File: src/rtl/cordic_if.sv
// Controller-to-datapath bus for the CORDIC sine/cosine engine: per-step strobes, operand and status/results.
interface cordic_if #(
  parameter int WIDTH = 16
);
  logic signed [WIDTH-1:0] angle_in;
  logic                    start;
  logic                    startLoop;
  logic                    t1_signal;
  logic                    t2_signal;
  logic                    verify_angleGreaterA;
  logic                    X_signal;
  logic                    Y_signal;
  logic                    angle_signal;
  logic                    angleGreaterA;
  logic                    doneLoop;
  logic                    done;
  logic signed [WIDTH-1:0] cos_out;
  logic signed [WIDTH-1:0] sin_out;

  modport master (
    output angle_in, start, startLoop, t1_signal, t2_signal, verify_angleGreaterA,
           X_signal, Y_signal, angle_signal,
    input  angleGreaterA, doneLoop, done, cos_out, sin_out
  );

  modport slave (
    input  angle_in, start, startLoop, t1_signal, t2_signal, verify_angleGreaterA,
           X_signal, Y_signal, angle_signal,
    output angleGreaterA, doneLoop, done, cos_out, sin_out
  );
endinterface

File: src/rtl/cordic_datapath.sv
// Iterative CORDIC rotation datapath (Q3.13), one register transfer per controller strobe.
// Define CORDIC_ROUND_EN for round-to-nearest t1/t2 shifts instead of truncating shifts.
module cordic_datapath #(
    parameter int WIDTH  = 16,
    parameter int ITER   = 12,
    parameter int K_INIT = 4975
) (
    input logic     clk,
    input logic     rst_n,
    cordic_if.slave bus
);

    typedef logic signed [WIDTH-1:0] word_t;

    word_t      x, y, z, a, t1, t2;
    logic [3:0] i;
    logic       loaded;
    logic       loop_q;

    function automatic word_t atan_rom(input logic [3:0] idx);
        case (idx)
            4'd0:    return word_t'(6434);
            4'd1:    return word_t'(3798);
            4'd2:    return word_t'(2007);
            4'd3:    return word_t'(1019);
            4'd4:    return word_t'(511);
            4'd5:    return word_t'(256);
            4'd6:    return word_t'(128);
            4'd7:    return word_t'(64);
            4'd8:    return word_t'(32);
            4'd9:    return word_t'(16);
            4'd10:   return word_t'(8);
            4'd11:   return word_t'(4);
            default: return '0;
        endcase
    endfunction

    function automatic word_t shr(input word_t v, input logic [3:0] s);
`ifdef CORDIC_ROUND_EN
        if (s == 4'd0) return v;
        return (v + (word_t'(1) <<< (s - 4'd1))) >>> s;
`else
        return v >>> s;
`endif
    endfunction

    // loaded gates every non-start strobe so a reset leaves the datapath inert until start
    always_ff @(posedge clk or negedge rst_n) begin
        if (!rst_n) begin
            x                 <= '0;
            y                 <= '0;
            z                 <= '0;
            a                 <= '0;
            t1                <= '0;
            t2                <= '0;
            i                 <= '0;
            loaded            <= 1'b0;
            loop_q            <= 1'b0;
            bus.angleGreaterA <= 1'b0;
            bus.doneLoop      <= 1'b0;
            bus.done          <= 1'b0;
            bus.cos_out       <= '0;
            bus.sin_out       <= '0;
        end else if (bus.start) begin
            a                 <= bus.angle_in;
            x                 <= word_t'(K_INIT);
            y                 <= '0;
            z                 <= '0;
            i                 <= '0;
            loaded            <= 1'b1;
            loop_q            <= 1'b0;
            bus.angleGreaterA <= 1'b0;
            bus.doneLoop      <= 1'b0;
            bus.done          <= 1'b0;
        end else if (loaded) begin
            loop_q <= bus.doneLoop;
            if (bus.t1_signal) t1 <= shr(y, i);
            if (bus.t2_signal) t2 <= shr(x, i);
            if (bus.verify_angleGreaterA) bus.angleGreaterA <= (z > a);
            if (!bus.doneLoop) begin
                if (bus.X_signal) x <= bus.angleGreaterA ? x + t1 : x - t1;
                if (bus.Y_signal) y <= bus.angleGreaterA ? y - t2 : y + t2;
                if (bus.angle_signal) begin
                    z <= bus.angleGreaterA ? z - atan_rom(i) : z + atan_rom(i);
                    i <= i + 4'd1;
                    if (i == 4'(ITER - 1)) bus.doneLoop <= 1'b1;
                end
            end
            if (bus.startLoop) begin
                i            <= '0;
                bus.doneLoop <= 1'b0;
            end
            // results latch on the cycle after doneLoop rises; x/y are frozen by then
            if (bus.doneLoop && !loop_q) begin
                bus.cos_out <= x;
                bus.sin_out <= y;
                bus.done    <= 1'b1;
            end
        end
    end

endmodule

File: src/flat_wrapper.sv
// flat-port wrapper written by rule: the top's interface ports become plain ports
module cordic_datapath_flat 
#(
    parameter int WIDTH  = 16,
    parameter int ITER   = 12,
    parameter int K_INIT = 4975
)
  (clk, rst_n, bus_angle_in, bus_start, bus_startLoop, bus_t1_signal, bus_t2_signal, bus_verify_angleGreaterA, bus_X_signal, bus_Y_signal, bus_angle_signal, bus_angleGreaterA, bus_doneLoop, bus_done, bus_cos_out, bus_sin_out);
  cordic_if #(.WIDTH(WIDTH)) bus_i ();
  input logic clk;
  input logic rst_n;
  input wire logic [$bits(bus_i.angle_in)-1:0] bus_angle_in;
  input wire logic [$bits(bus_i.start)-1:0] bus_start;
  input wire logic [$bits(bus_i.startLoop)-1:0] bus_startLoop;
  input wire logic [$bits(bus_i.t1_signal)-1:0] bus_t1_signal;
  input wire logic [$bits(bus_i.t2_signal)-1:0] bus_t2_signal;
  input wire logic [$bits(bus_i.verify_angleGreaterA)-1:0] bus_verify_angleGreaterA;
  input wire logic [$bits(bus_i.X_signal)-1:0] bus_X_signal;
  input wire logic [$bits(bus_i.Y_signal)-1:0] bus_Y_signal;
  input wire logic [$bits(bus_i.angle_signal)-1:0] bus_angle_signal;
  output wire logic [$bits(bus_i.angleGreaterA)-1:0] bus_angleGreaterA;
  output wire logic [$bits(bus_i.doneLoop)-1:0] bus_doneLoop;
  output wire logic [$bits(bus_i.done)-1:0] bus_done;
  output wire logic [$bits(bus_i.cos_out)-1:0] bus_cos_out;
  output wire logic [$bits(bus_i.sin_out)-1:0] bus_sin_out;
  assign bus_i.angle_in = bus_angle_in;
  assign bus_i.start = bus_start;
  assign bus_i.startLoop = bus_startLoop;
  assign bus_i.t1_signal = bus_t1_signal;
  assign bus_i.t2_signal = bus_t2_signal;
  assign bus_i.verify_angleGreaterA = bus_verify_angleGreaterA;
  assign bus_i.X_signal = bus_X_signal;
  assign bus_i.Y_signal = bus_Y_signal;
  assign bus_i.angle_signal = bus_angle_signal;
  assign bus_angleGreaterA = bus_i.angleGreaterA;
  assign bus_doneLoop = bus_i.doneLoop;
  assign bus_done = bus_i.done;
  assign bus_cos_out = bus_i.cos_out;
  assign bus_sin_out = bus_i.sin_out;
  cordic_datapath #(.WIDTH(WIDTH), .ITER(ITER), .K_INIT(K_INIT)) u_core (.clk(clk), .rst_n(rst_n), .bus(bus_i));
endmodule
File: config.mk
export PLATFORM = asap7
export DESIGN_NAME = cordic_datapath_flat
export DESIGN_NICKNAME = d
export VERILOG_FILES = /design/src/rtl/cordic_if.sv /design/src/rtl/cordic_datapath.sv /design/src/flat_wrapper.sv
export SDC_FILE = /design/constraint.sdc
export NUM_CORES = 1
export LEC_CHECK = 0
export BUFFER_PORTS_ARGS = -buffer_cell BUFx2_ASAP7_75t_R
export CAP_MARGIN = 30
export CORE_MARGIN = 1
export CORE_UTILIZATION = 46
export CORNER = TC
export CTS_CLUSTER_DIAMETER = 5
export DETAILED_ROUTE_END_ITERATION = 7
export GPL_TIMING_DRIVEN = 0
export PLACE_DENSITY = 0.7
export SLEW_MARGIN = 20
export SYNTH_ARGS = -nofsm -noshare
export SYNTH_HDL_FRONTEND = slang
export SYNTH_SLANG_ARGS = --single-unit
File: constraint.sdc
# times in ps, capacitances in fF
create_clock -name clk -period 720 [get_ports clk]
set_clock_uncertainty 10 [all_clocks]
set_input_delay 36 -clock clk [delete_from_list [all_inputs] [get_ports clk]]
set_output_delay 36 -clock clk [all_outputs]
set_load 2 [all_outputs]
==> run summary, run 1 <==
TritonCTS buffer count: 17
Drt pass-1 iters: 4
Worst-Margin Slew: 123 ps
Synth Flop Type: DFFASRHQNx1
Clock Sinks: 137
Hold Path Class: in -> reg
CTS H-tree depth: 4
Initial core utilization: 46.9%
Largest net degree at the start of global routing: 59
Vias: 13,900
Vias in the first global route: 12,300
Fmax: 1.43 GHz
Clock latency at the later pin of the worst-skew pair: 89 ps
Final Hold Viols: 0
Setup Viol. Count Final: 0
Core Box Area: 373 sq um
First-pass GRT wire length: 6.57 mm
Leak pwr: 159 nW
Final wirelength: 4.27 mm
Final Power: 0.00142 W
DRC: 0
Nets@finish: 1,693
Peak supply drop: 2.31 mV
Setup TNS: 0 ps
Antenna diode count: 0
WL per Instance: 2.35 um
CP arrival: 759 ps
Die Span X: 21.5 um
Tcrit/Tclk final: 97.3%
Clock root cell: BUFx4
Status: completed
Synth Instances: 1,382
I/O Buffers: 59
Max_slew headroom: 61.5%
CTS tree: done
Vias per inst: 7.66
Flops & latches, synth: 137
CP required: 779 ps
Maximum clock path buffer count: 2
CP endpoint kind: flip-flop
Io pins: 61
Max-slew violations: 0
Estimated wirelength of the detail-placed design: 3.24 mm
Antenna viol nets, final: 0
Initial DRC count: 353
Yosys cell types: 50
Total gr overflow: 0
CP max stage delay: 69 ps
GR Util All Layers: 11.3%
Final Wtd Congestion: 0.607
Register area share after synthesis: 29.7%
Pwr Density: 7070 nW/um^2
Die Y: 21.5 um
Cell Rows: 71
Reg clk slew, reported paths: 16 ps
Top Family by Delay on Critical Path: buffers and inverters
Crit-path max FO: 19
MaxCap Viol Count: 0
Startpoint Class: flip-flop
CP Buf/Inv Count: 4
Area grow syn2layout: 14.6%
Share of cells above drive strength 1: 40.3%
Die area: 461 sq um
Slowest stage cell, crit path: DFFASRHQNx1
Crit Path Class: reg -> reg
Mapped Avg Cell Area: 0.126 sq um
Cell Chain, Critical Path: BUFx2, BUFx2, AND2x2, XNOR2x2, FAx1, INVx1, FAx1, INVx1, AND4x1, OA33x2, MAJx2, MAJx2, OA211x2, AOI211x1, NOR2x1, OA211x2, XNOR2x2, AND2x2
Minimum clock period: 700 ps
Async set-reset flop share out of synthesis: 100%
Cell area after synthesis: 175 sq um
RSZ-0062 raised after global routing: false
Warnings, synthesis: 1
## metrics by stage
stage / setup WS [ps] / hold slack (ps) / instances / instance area, sq um / utilization, %
after floorplan: 57.4 / 4.84 / 1518 / 181 / -
after global placement: 9.89 / 49.6 / 1719 / 189 / 50.7
after detailed placement: 5.36 / 36.4 / 1721 / 190 / 51.0
after CTS: 1.04 / 0.0505 / 1813 / 200 / 53.6
after global routing: 0.216 / 0.362 / 1815 / 200 / 53.7
final: 19.7 / 6.24 / 1815 / 200 / 53.7
## synth_stat cells, types with 53 or more instances
library cell,instances,share of area [%]
OA21x2,116,6.8
INVx1,118,3.0
BUFx2,88,3.7
AO21x1,126,6.3
DFFASRHQNx1,137,30
OA211x2,57,3.8
AND3x1,53,2.7
OR3x1,74,3.7
NOR2x1,64,3.2
AND2x2,67,3.4
XNOR2x2,65,6.0
NAND2x1,127,6.4
## cells by family (layout without fill, tap and decap cells)
group                      after synthesis  count (layout)  synth area share, %
and+or+nand+nor                        481             481                 25.1
buffers and inverters                  218             373                 7.41
other                                    1             137               0.0251
xor gates and xnor gates                87              87                 8.00
AOI/OAI and AO/OA                      426             426                 27.1
adders and majority gates               32              32                 2.70
DFF                                    137             137                 29.7
## flip-flops by register name, summed over array words and instances (netlist names)
name	cells
u_core.bus.sin_out	16
u_core.loop_q	1
u_core.x	16
u_core.bus.cos_out	16
u_core.loaded	1
u_core.y	16
u_core.bus.doneLoop	1
u_core.t1	16
u_core.a	16
u_core.bus.angleGreaterA	1
u_core.bus.done	1
u_core.z	16
u_core.i	4
u_core.t2	16
## cell type report
type	count	area, sq um
buffer	96	7.45
clock buffer	22	4.26
clock inverter	10	1.37
fill	1965	173
inverter	119	5.26
multi-input combinational	1026	110
sequential	137	51.9
tap	142	4.14
tie	137	5.99
timing repair buffer	126	9.99
## per-layer routing
metal | global-route usage (%) | vias up | routed length (um) | share of wire (%)
M2 | 27.2 | 7860 | 1600 | 37
M6 | 0 | 0 | 2 | 0.047
M5 | 2.13 | 2 | 60 | 1.4
M3 | 23.3 | 822 | 2150 | 50
M1 | - | 5168 | - | -
M4 | 2.40 | 59 | 459 | 11
M7 | 0 | - | 0 | 0
## layout by cell type (no fill, tap or decap), types with 3 or more instances in the layout
master,count
OR4x1,9
AOI221x1,3
AO221x1,12
NAND2x1,127
TIEHIx1,137
XOR2x2,21
AO21x1,126
AOI21x1,30
OR3x1,74
BUFx3,10
NAND3x1,5
AOI22x1,4
NOR3x1,3
BUFx2,207
AOI211x1,12
AO22x1,11
INVx1,118
FAx1,7
NOR2x1,64
OAI21x1,33
BUFx10,20
INVx5,4
OA211x2,57
OA222x2,3
DFFASRHQNx1,137
OA22x2,3
OAI22x1,3
AND3x1,53
OR2x2,43
OA21x2,116
AO31x2,4
AND2x2,67
MAJx2,25
INVx3,3
AND4x1,22
XNOR2x2,65
AND5x1,4
## power by group
group	internal [W]	switching (W)	leakage, nW
Combinational	0.000468	0.000430	128
Clock	0.000129	0.000101	7.48
Sequential	0.000243	0.0000446	22.7
Total	0.000840	0.000575	159
## worst paths after layout
check	start	to	slack (ps)	cells past startpoint
setup / recovery	u_core.bus.angleGreaterA$_DFFE_PN0P_	u_core.y[13]$_DFFE_PN0P_	20	18
hold / removal	bus_verify_angleGreaterA	u_core.bus.angleGreaterA$_DFFE_PN0P_	6	5
setup reg to reg	u_core.bus.angleGreaterA$_DFFE_PN0P_	u_core.y[13]$_DFFE_PN0P_	20	18
hold reg to reg	u_core.loop_q$_DFFE_PN0P_	u_core.loop_q$_DFFE_PN0P_	53	1
max in group asynchronous	rst_n	u_core.bus.sin_out[15]$_DFFE_PN0P_	630	5
min in group asynchronous	rst_n	u_core.a[12]$_DFFE_PN0P_	10	5
## worst min-delay path, stage by stage
cell and delay (ps):
BUFx2 13, BUFx2 17, BUFx2 17, NAND2x1 7, AO33x2 28
## what timing repair did
action,in CTS,in global routing
setup endpoints to repair,1,1
cloned,0,0
hold buffers,61,2
hold endpoints to repair,168,5
setup buffers,0,2
gates resized for setup,0,0
Power figures use the tool's default switching activity.
==> run 2, diff against run 1 <==
--- a/config.mk
+++ b/config.mk
@@ -14,6 +14,7 @@
 export DETAILED_ROUTE_END_ITERATION = 7
 export GPL_TIMING_DRIVEN = 0
 export PLACE_DENSITY = 0.7
+export RECOVER_POWER = 100
 export SLEW_MARGIN = 20
 export SYNTH_ARGS = -nofsm -noshare
 export SYNTH_HDL_FRONTEND = slang
==> run 2 against run 1 <==
Net effect:
- die area unchanged
- non-clock buffer count unchanged
- sequential power about the same
- largest power group unchanged
==> run summary, run 2 (same netlist as run 1, synthesis figures left out) <==
Status: completed
Area grow syn2layout: 14.1%
Fin Hold WS: 5.57 ps (-0.671 ps)
Initial core utilization: 46.9% (unchanged)
Initial DRC count: 404 (+14%)
WL per Instance: 2.35 um (-0.12%)
Fmax: 1.43 GHz (+0.12%)
RSZ-0062 raised after global routing: false
CTS H-tree depth: 4 (unchanged)
Die Y: 21.5 um (unchanged)
Cell Rows: 71 (unchanged)
Peak supply drop: 2.31 mV (-0.13%)
Estimated wirelength of the detail-placed design: 3.24 mm (unchanged)
CP max stage delay: 68 ps (about the same)
Max-slew violations: 0 (unchanged)
Crit Path Class: reg -> reg
Leak pwr: 157 nW (-0.90%)
Switching pwr: 0.000576 W (about the same)
PostCTS Resize Cnt: 0 (unchanged)
Combinational share of power: 63.4% (about the same)
Cell Chain, Critical Path: BUFx2, BUFx2, AND2x2, XNOR2x2, FAx1, INVx1, FAx1, INVx1, AND4x1, OA33x2, MAJx2, MAJx2, OA211x2, AOI211x1, NOR2x1, OA211x2, XNOR2x2, AND2x2
Final wirelength: 4.26 mm (-0.12%)
Clock Sinks: 137 (unchanged)
Final Hold Viols: 0 (unchanged)
Maximum clock path buffer count: 2 (unchanged)
Pwr Density: 7100 nW/um^2 (+0.33%)
Worst-case reg-to-reg path depth: 18 (unchanged)
Placement Cell Area: 190 sq um (unchanged)
CP arrival: 758 ps (about the same)
Clock root cell: BUFx4
Drt pass-1 iters: 4 (unchanged)
Setup TNS: 0 ps (unchanged)
CTS tree: done
Worst-Margin Slew: 253 ps (+130 ps)
Min-Delay Path Depth: 5 (unchanged)
I/O Buffers: 59 (unchanged)
CP required: 779 ps (about the same)
Max_slew headroom: 20.8% (-41 points)
Antenna diode count: 0 (unchanged)
Most common cell after layout, fill and taps aside: BUFx2
Hold Path Class: in -> reg
Core Box Area: 373 sq um (unchanged)
Final Wtd Congestion: 0.607 (unchanged)
Vias in the first global route: 12,300 (unchanged)
GR Util All Layers: 11.3% (unchanged)
Share of cells above drive strength 1: 40.2% (-0.060 points)
Vias: 14,000 (+0.66%)
Total gr overflow: 0 (unchanged)
Clock power share: 16.3% (about the same)
Largest net degree at the start of global routing: 59 (unchanged)
Tcrit/Tclk final: 97.2% (-0.11 points)
Reg clk slew, reported paths: 16 ps (about the same)
Switching Share: 40.7% (+0.055 points)
DRC: 0 (unchanged)
Design area: 199 sq um (-0.39%)
Startpoint Class: flip-flop
Nets@finish: 1,693 (unchanged)
Slowest stage cell, crit path: DFFASRHQNx1
TritonCTS buffer count: 17 (unchanged)
Seq pwr share: 20.3% (about the same)
Minimum clock period: 700 ps (-0.816 ps)
Antenna viol nets, final: 0 (unchanged)
Vias per inst: 7.72 (+0.66%)
First-pass GRT wire length: 6.57 mm (unchanged)
Io pins: 61 (unchanged)
Clock latency at the later pin of the worst-skew pair: 89 ps (about the same)
Cell-internal power: 0.000839 W (-0.16%)
Die Span X: 21.5 um (unchanged)
Crit-path max FO: 19 (unchanged)
CP endpoint kind: flip-flop
Most frequent cells in the layout: BUFx2, DFFASRHQNx1, TIEHIx1
MaxCap Viol Count: 0 (unchanged)
Die area: 461 sq um (unchanged)
Setup Viol. Count Final: 0 (unchanged)
-- run 2: cell count changes in the layout (fill, tap and decap cells not counted) --
cell	before	now
BUFx5	1	0
AND4x1	22	23
AND4x2	2	1
BUFx2	207	210
BUFx24	2	0
-- run 2: final cells by class --
class,instances,area [sq um]
fill,1967,173
multi-input combinational,1026,110
clock buffer,22,4.26
clock inverter,10,1.37
buffer,96,7.45
inverter,119,5.26
tap,142,4.14
timing repair buffer,126,9.21
tie,137,5.99
sequential,137,51.9
-- run 2: worst paths after layout --
path                       slack [ps]                                    to                                  from
min reg2reg                        54             u_core.loop_q$_DFFE_PN0P_             u_core.loop_q$_DFFE_PN0P_
min in group asynchronous          29               u_core.a[4]$_DFFE_PN0P_                                 rst_n
max in group asynchronous         575     u_core.bus.sin_out[1]$_DFFE_PN0P_                                 rst_n
max reg2reg                        20              u_core.y[13]$_DFFE_PN0P_  u_core.bus.angleGreaterA$_DFFE_PN0P_
max                                20              u_core.y[13]$_DFFE_PN0P_  u_core.bus.angleGreaterA$_DFFE_PN0P_
min                                 6  u_core.bus.angleGreaterA$_DFFE_PN0P_              bus_verify_angleGreaterA
-- run 2: stage by stage --
| step | util (%) | instances | setup WS (ps) | power [W] |
|---|---|---|---|---|
| global placement | 50.7 | 1719 | 9.89 | 0.00117 |
| CTS | 53.6 | 1813 | 1.04 | 0.00141 |
| detailed placement | 51.0 | 1721 | 5.36 | 0.00118 |
| global route | 53.5 | 1815 | 0.216 | 0.00146 |
| finish | 53.5 | 1815 | 20.5 | 0.00141 |
| floorplan | - | 1518 | 57.4 | 0.00108 |
-- run 2: worst max-delay path: cells and delay by family (launching register included) --
family	cells	cell delay (ps)
compound gates	4	138
xor+xnor	2	67
fa+ha+maj	4	127
buf+inv	4	159
flops	1	68
simple gates	4	101
-- run 2: power by group through the flow --
stage | sequential [W] | combinational [W] | clock, W
final | 0.000288 | 0.000897 | 0.000230
after global routing | 0.000291 | 0.000932 | 0.000240
after CTS | 0.000287 | 0.000893 | 0.000233
after detailed placement | 0.000291 | 0.000884 | 0
after global placement | 0.000291 | 0.000875 | 0
after floorplan | 0.000284 | 0.000797 | 0
-- run 2: metal layers --
metal | part of all wire [%] | vias up | track usage, % | wire length, um
M1 | - | 5168 | - | -
M2 | 38 | 7889 | 27.2 | 1600
M3 | 50 | 876 | 23.3 | 2140
M4 | 11 | 68 | 2.40 | 456
M5 | 1.5 | 2 | 2.13 | 64
M6 | 0 | 0 | 0 | 0
M7 | 0 | - | 0 | 0
-- run 2: timing repair --
| action | in CTS | in global routing |
|---|---|---|
| hold endpoints to repair | 168 | 5 |
| endpoints found under the setup margin | 1 | 1 |
| setup buffers | 0 | 2 |
| hold buffers | 61 | 2 |
==> run 3, diff against run 2 <==
==> constraint.sdc (replaced) <==
# times in ps, capacitances in fF
create_clock -name clk -period 810 [get_ports clk]
set_clock_uncertainty 10 [all_clocks]
set_input_delay 40.5 -clock clk [delete_from_list [all_inputs] [get_ports clk]]
set_output_delay 40.5 -clock clk [all_outputs]
set_load 2 [all_outputs]
==> run 3 against run 2 <==
Net effect:
- critical path type unchanged
- clock-buffer cell count did not move
- via count barely moved
- worst setup slack improved by 45 ps
- routed wire length rose by 0.82%
- design area fell by 0.25%
==> run summary, run 3 (same netlist as run 1, synthesis figures left out) <==
Antenna viol nets, final: 0 (unchanged)
Routed length on M2: 1.62 mm (+1.2%)
Startpoint Class: flip-flop
Switching Share: 40.7% (about the same)
CP arrival: 804 ps (+45 ps)
Reg clk slew, reported paths: 17 ps (about the same)
Placement Cell Area: 190 sq um (unchanged)
Die Y: 21.5 um (unchanged)
Clock root cell: BUFx4
Largest net degree at the start of global routing: 59 (unchanged)
Nets@finish: 1,690 (-0.18%)
Cell-internal power: 0.000746 W (-11%)
Leak pwr: 156 nW (-0.78%)
Clock Sinks: 137 (unchanged)
PostCTS Resize Cnt: 0 (unchanged)
Peak supply drop: 2.05 mV (-11%)
Worst flop-to-flop path endpoint: u_core.z[13]$_DFFE_PN0P_
CTS tree: done
Maximum clock path buffer count: 2 (unchanged)
Most frequent cells in the layout: BUFx2, DFFASRHQNx1, TIEHIx1
MaxCap Viol Count: 0 (unchanged)
CTS H-tree depth: 4 (unchanged)
Min-Delay Path Depth: 4 (-1)
Final Power: 0.00126 W (-11%)
Postcts setup bufs: 0 (unchanged)
Final core utilization: 53.3% (-0.13 points)
Hold Path Class: in -> reg
Most common cell after layout, fill and taps aside: BUFx2
Crit Path Class: reg -> reg
CP required: 869 ps (+90 ps)
GR Util All Layers: 11.3% (+0.015 points)
Initial DRC count: 374 (-7.4%)
Worst-case reg-to-reg path depth: 21 (+3)
Antenna diode count: 0 (unchanged)
RSZ-0062 raised after global routing: false
Cell Rows: 71 (unchanged)
First-pass GRT wire length: 6.57 mm (about the same)
Estimated wirelength of the detail-placed design: 3.24 mm (unchanged)
Setup Viol. Count Final: 0 (unchanged)
Final Wtd Congestion: 0.607 (unchanged)
Drt pass-1 iters: 4 (unchanged)
Core Box Area: 373 sq um (unchanged)
Final Hold Viols: 0 (unchanged)
Vias in the first global route: 12,300 (+0.081%)
Share of cells above drive strength 1: 40.1% (-0.11 points)
WL per Instance: 2.37 um (+0.99%)
Crit-path max FO: 10 (-9)
DRC: 0 (unchanged)
Area grow syn2layout: 13.9%
CP endpoint kind: flip-flop
Worst R2R Start: u_core.bus.angleGreaterA$_DFFE_PN0P_
Design area: 199 sq um (-0.25%)
Worst R2R Setup Slack: 66 ps (+45 ps)
CTS Hold Bufs: 59 (-3.3%)
Fmax: 1.34 GHz (-6.0%)
Seq pwr share: 20.3% (about the same)
M4 WL post-DR: 458 um (+0.44%)
TritonCTS buffer count: 17 (unchanged)
Clock latency at the later pin of the worst-skew pair: 90 ps (about the same)
Minimum clock period: 744 ps (+44.9 ps)
Io pins: 61 (unchanged)
Worst-Margin Slew: 253 ps (-0.632 ps)
Routed wl M3: 2.16 mm (+0.65%)
Hold wc startpoint: bus_angle_signal
Total gr overflow: 0 (unchanged)
I/O Buffers: 59 (unchanged)
Combinational share of power: 63.4% (about the same)
Max_slew headroom: 21.0% (+0.20 points)
Die area: 461 sq um (unchanged)
Worst hold path endpoint: u_core.i[0]$_DFFE_PN0P_
Die Span X: 21.5 um (unchanged)
Status: completed
Switching pwr: 0.000512 W (-11%)
Vias per inst: 7.72 (about the same)
Pwr Density: 6320 nW/um^2 (-11%)
Clock power share: 16.2% (about the same)
Vias: 14,000 (-0.079%)
Initial core utilization: 46.9% (unchanged)
Final wirelength: 4.30 mm (+0.82%)
Max-slew violations: 0 (unchanged)
Tcrit/Tclk final: 91.9% (-5.2 points)
Setup TNS: 0 ps (unchanged)
-- run 3: per-layer routing --
metal  vias up  share of wire (%)  GRT usage (%)
M3         869                 50           23.3
M2        7882                 38           27.2
M4          77                 11           2.46
M5           2                1.4           2.13
M7           -                  0              0
M1        5162                  -              -
M6           0              0.023              0
-- run 3: layout make-up --
type,instances,area [sq um]
Clock buffer,22,4.26
Tap cell,142,4.14
Clock inverter,10,1.37
Sequential cell,137,51.9
Buffer,99,7.42
Timing Repair Buffer,120,8.75
Inverter,119,5.26
Tie cell,137,5.99
Fill cell,1979,174
Multi-Input combinational cell,1026,110
-- run 3: how the worst max path moves through the flow --
stage                                         start                        to  slack (ps)  depth (start not counted)
2_1_floorplan               u_core.i[2]$_DFFE_PN0P_  u_core.z[13]$_DFFE_PN0P_         147                         21
3_3_place_gp   u_core.bus.angleGreaterA$_DFFE_PN0P_  u_core.y[13]$_DFFE_PN0P_         100                         19
3_5_place_dp   u_core.bus.angleGreaterA$_DFFE_PN0P_  u_core.y[13]$_DFFE_PN0P_          95                         19
4_1_cts        u_core.bus.angleGreaterA$_DFFE_PN0P_  u_core.y[13]$_DFFE_PN0P_          89                         19
5_1_grt        u_core.bus.angleGreaterA$_DFFE_PN0P_  u_core.z[13]$_DFFE_PN0P_          45                         21
6_report       u_core.bus.angleGreaterA$_DFFE_PN0P_  u_core.z[13]$_DFFE_PN0P_          66                         21
-- run 3: critical path: stages, from the launching register on --
cell         delay [ps]
DFFASRHQNx1          69
INVx1                36
BUFx2                51
BUFx2                51
BUFx2                46
OA21x2               27
AO21x1               21
AND2x2               23
FAx1                 33
INVx1                24
OA33x2               39
AO32x1               32
BUFx4                28
FAx1                 30
INVx1                18
MAJx2                32
AOI21x1              14
AO221x1              26
AO21x1               21
XNOR2x2              38
AOI21x1              13
OA21x2               25
-- run 3: stage by stage --
step,cells,setup WS [ps],hold slack [ps]
global route,1812,44.5,2.23
floorplan,1518,147,9.34
global placement,1719,99.9,52.7
detailed placement,1721,95.4,40.9
finish,1812,65.5,7.45
CTS,1812,89.1,0.643
-- run 3: power groups by stage --
| stage | clock network, W | logic (W) | registers [W] |
|---|---|---|---|
| 2_1_floorplan | 0 | 0.000708 | 0.000252 |
| 3_3_place_gp | 0 | 0.000777 | 0.000259 |
| 3_5_place_dp | 0 | 0.000786 | 0.000259 |
| 4_1_cts | 0.000207 | 0.000794 | 0.000255 |
| 5_1_grt | 0.000213 | 0.000829 | 0.000258 |
| 6_report | 0.000204 | 0.000797 | 0.000256 |
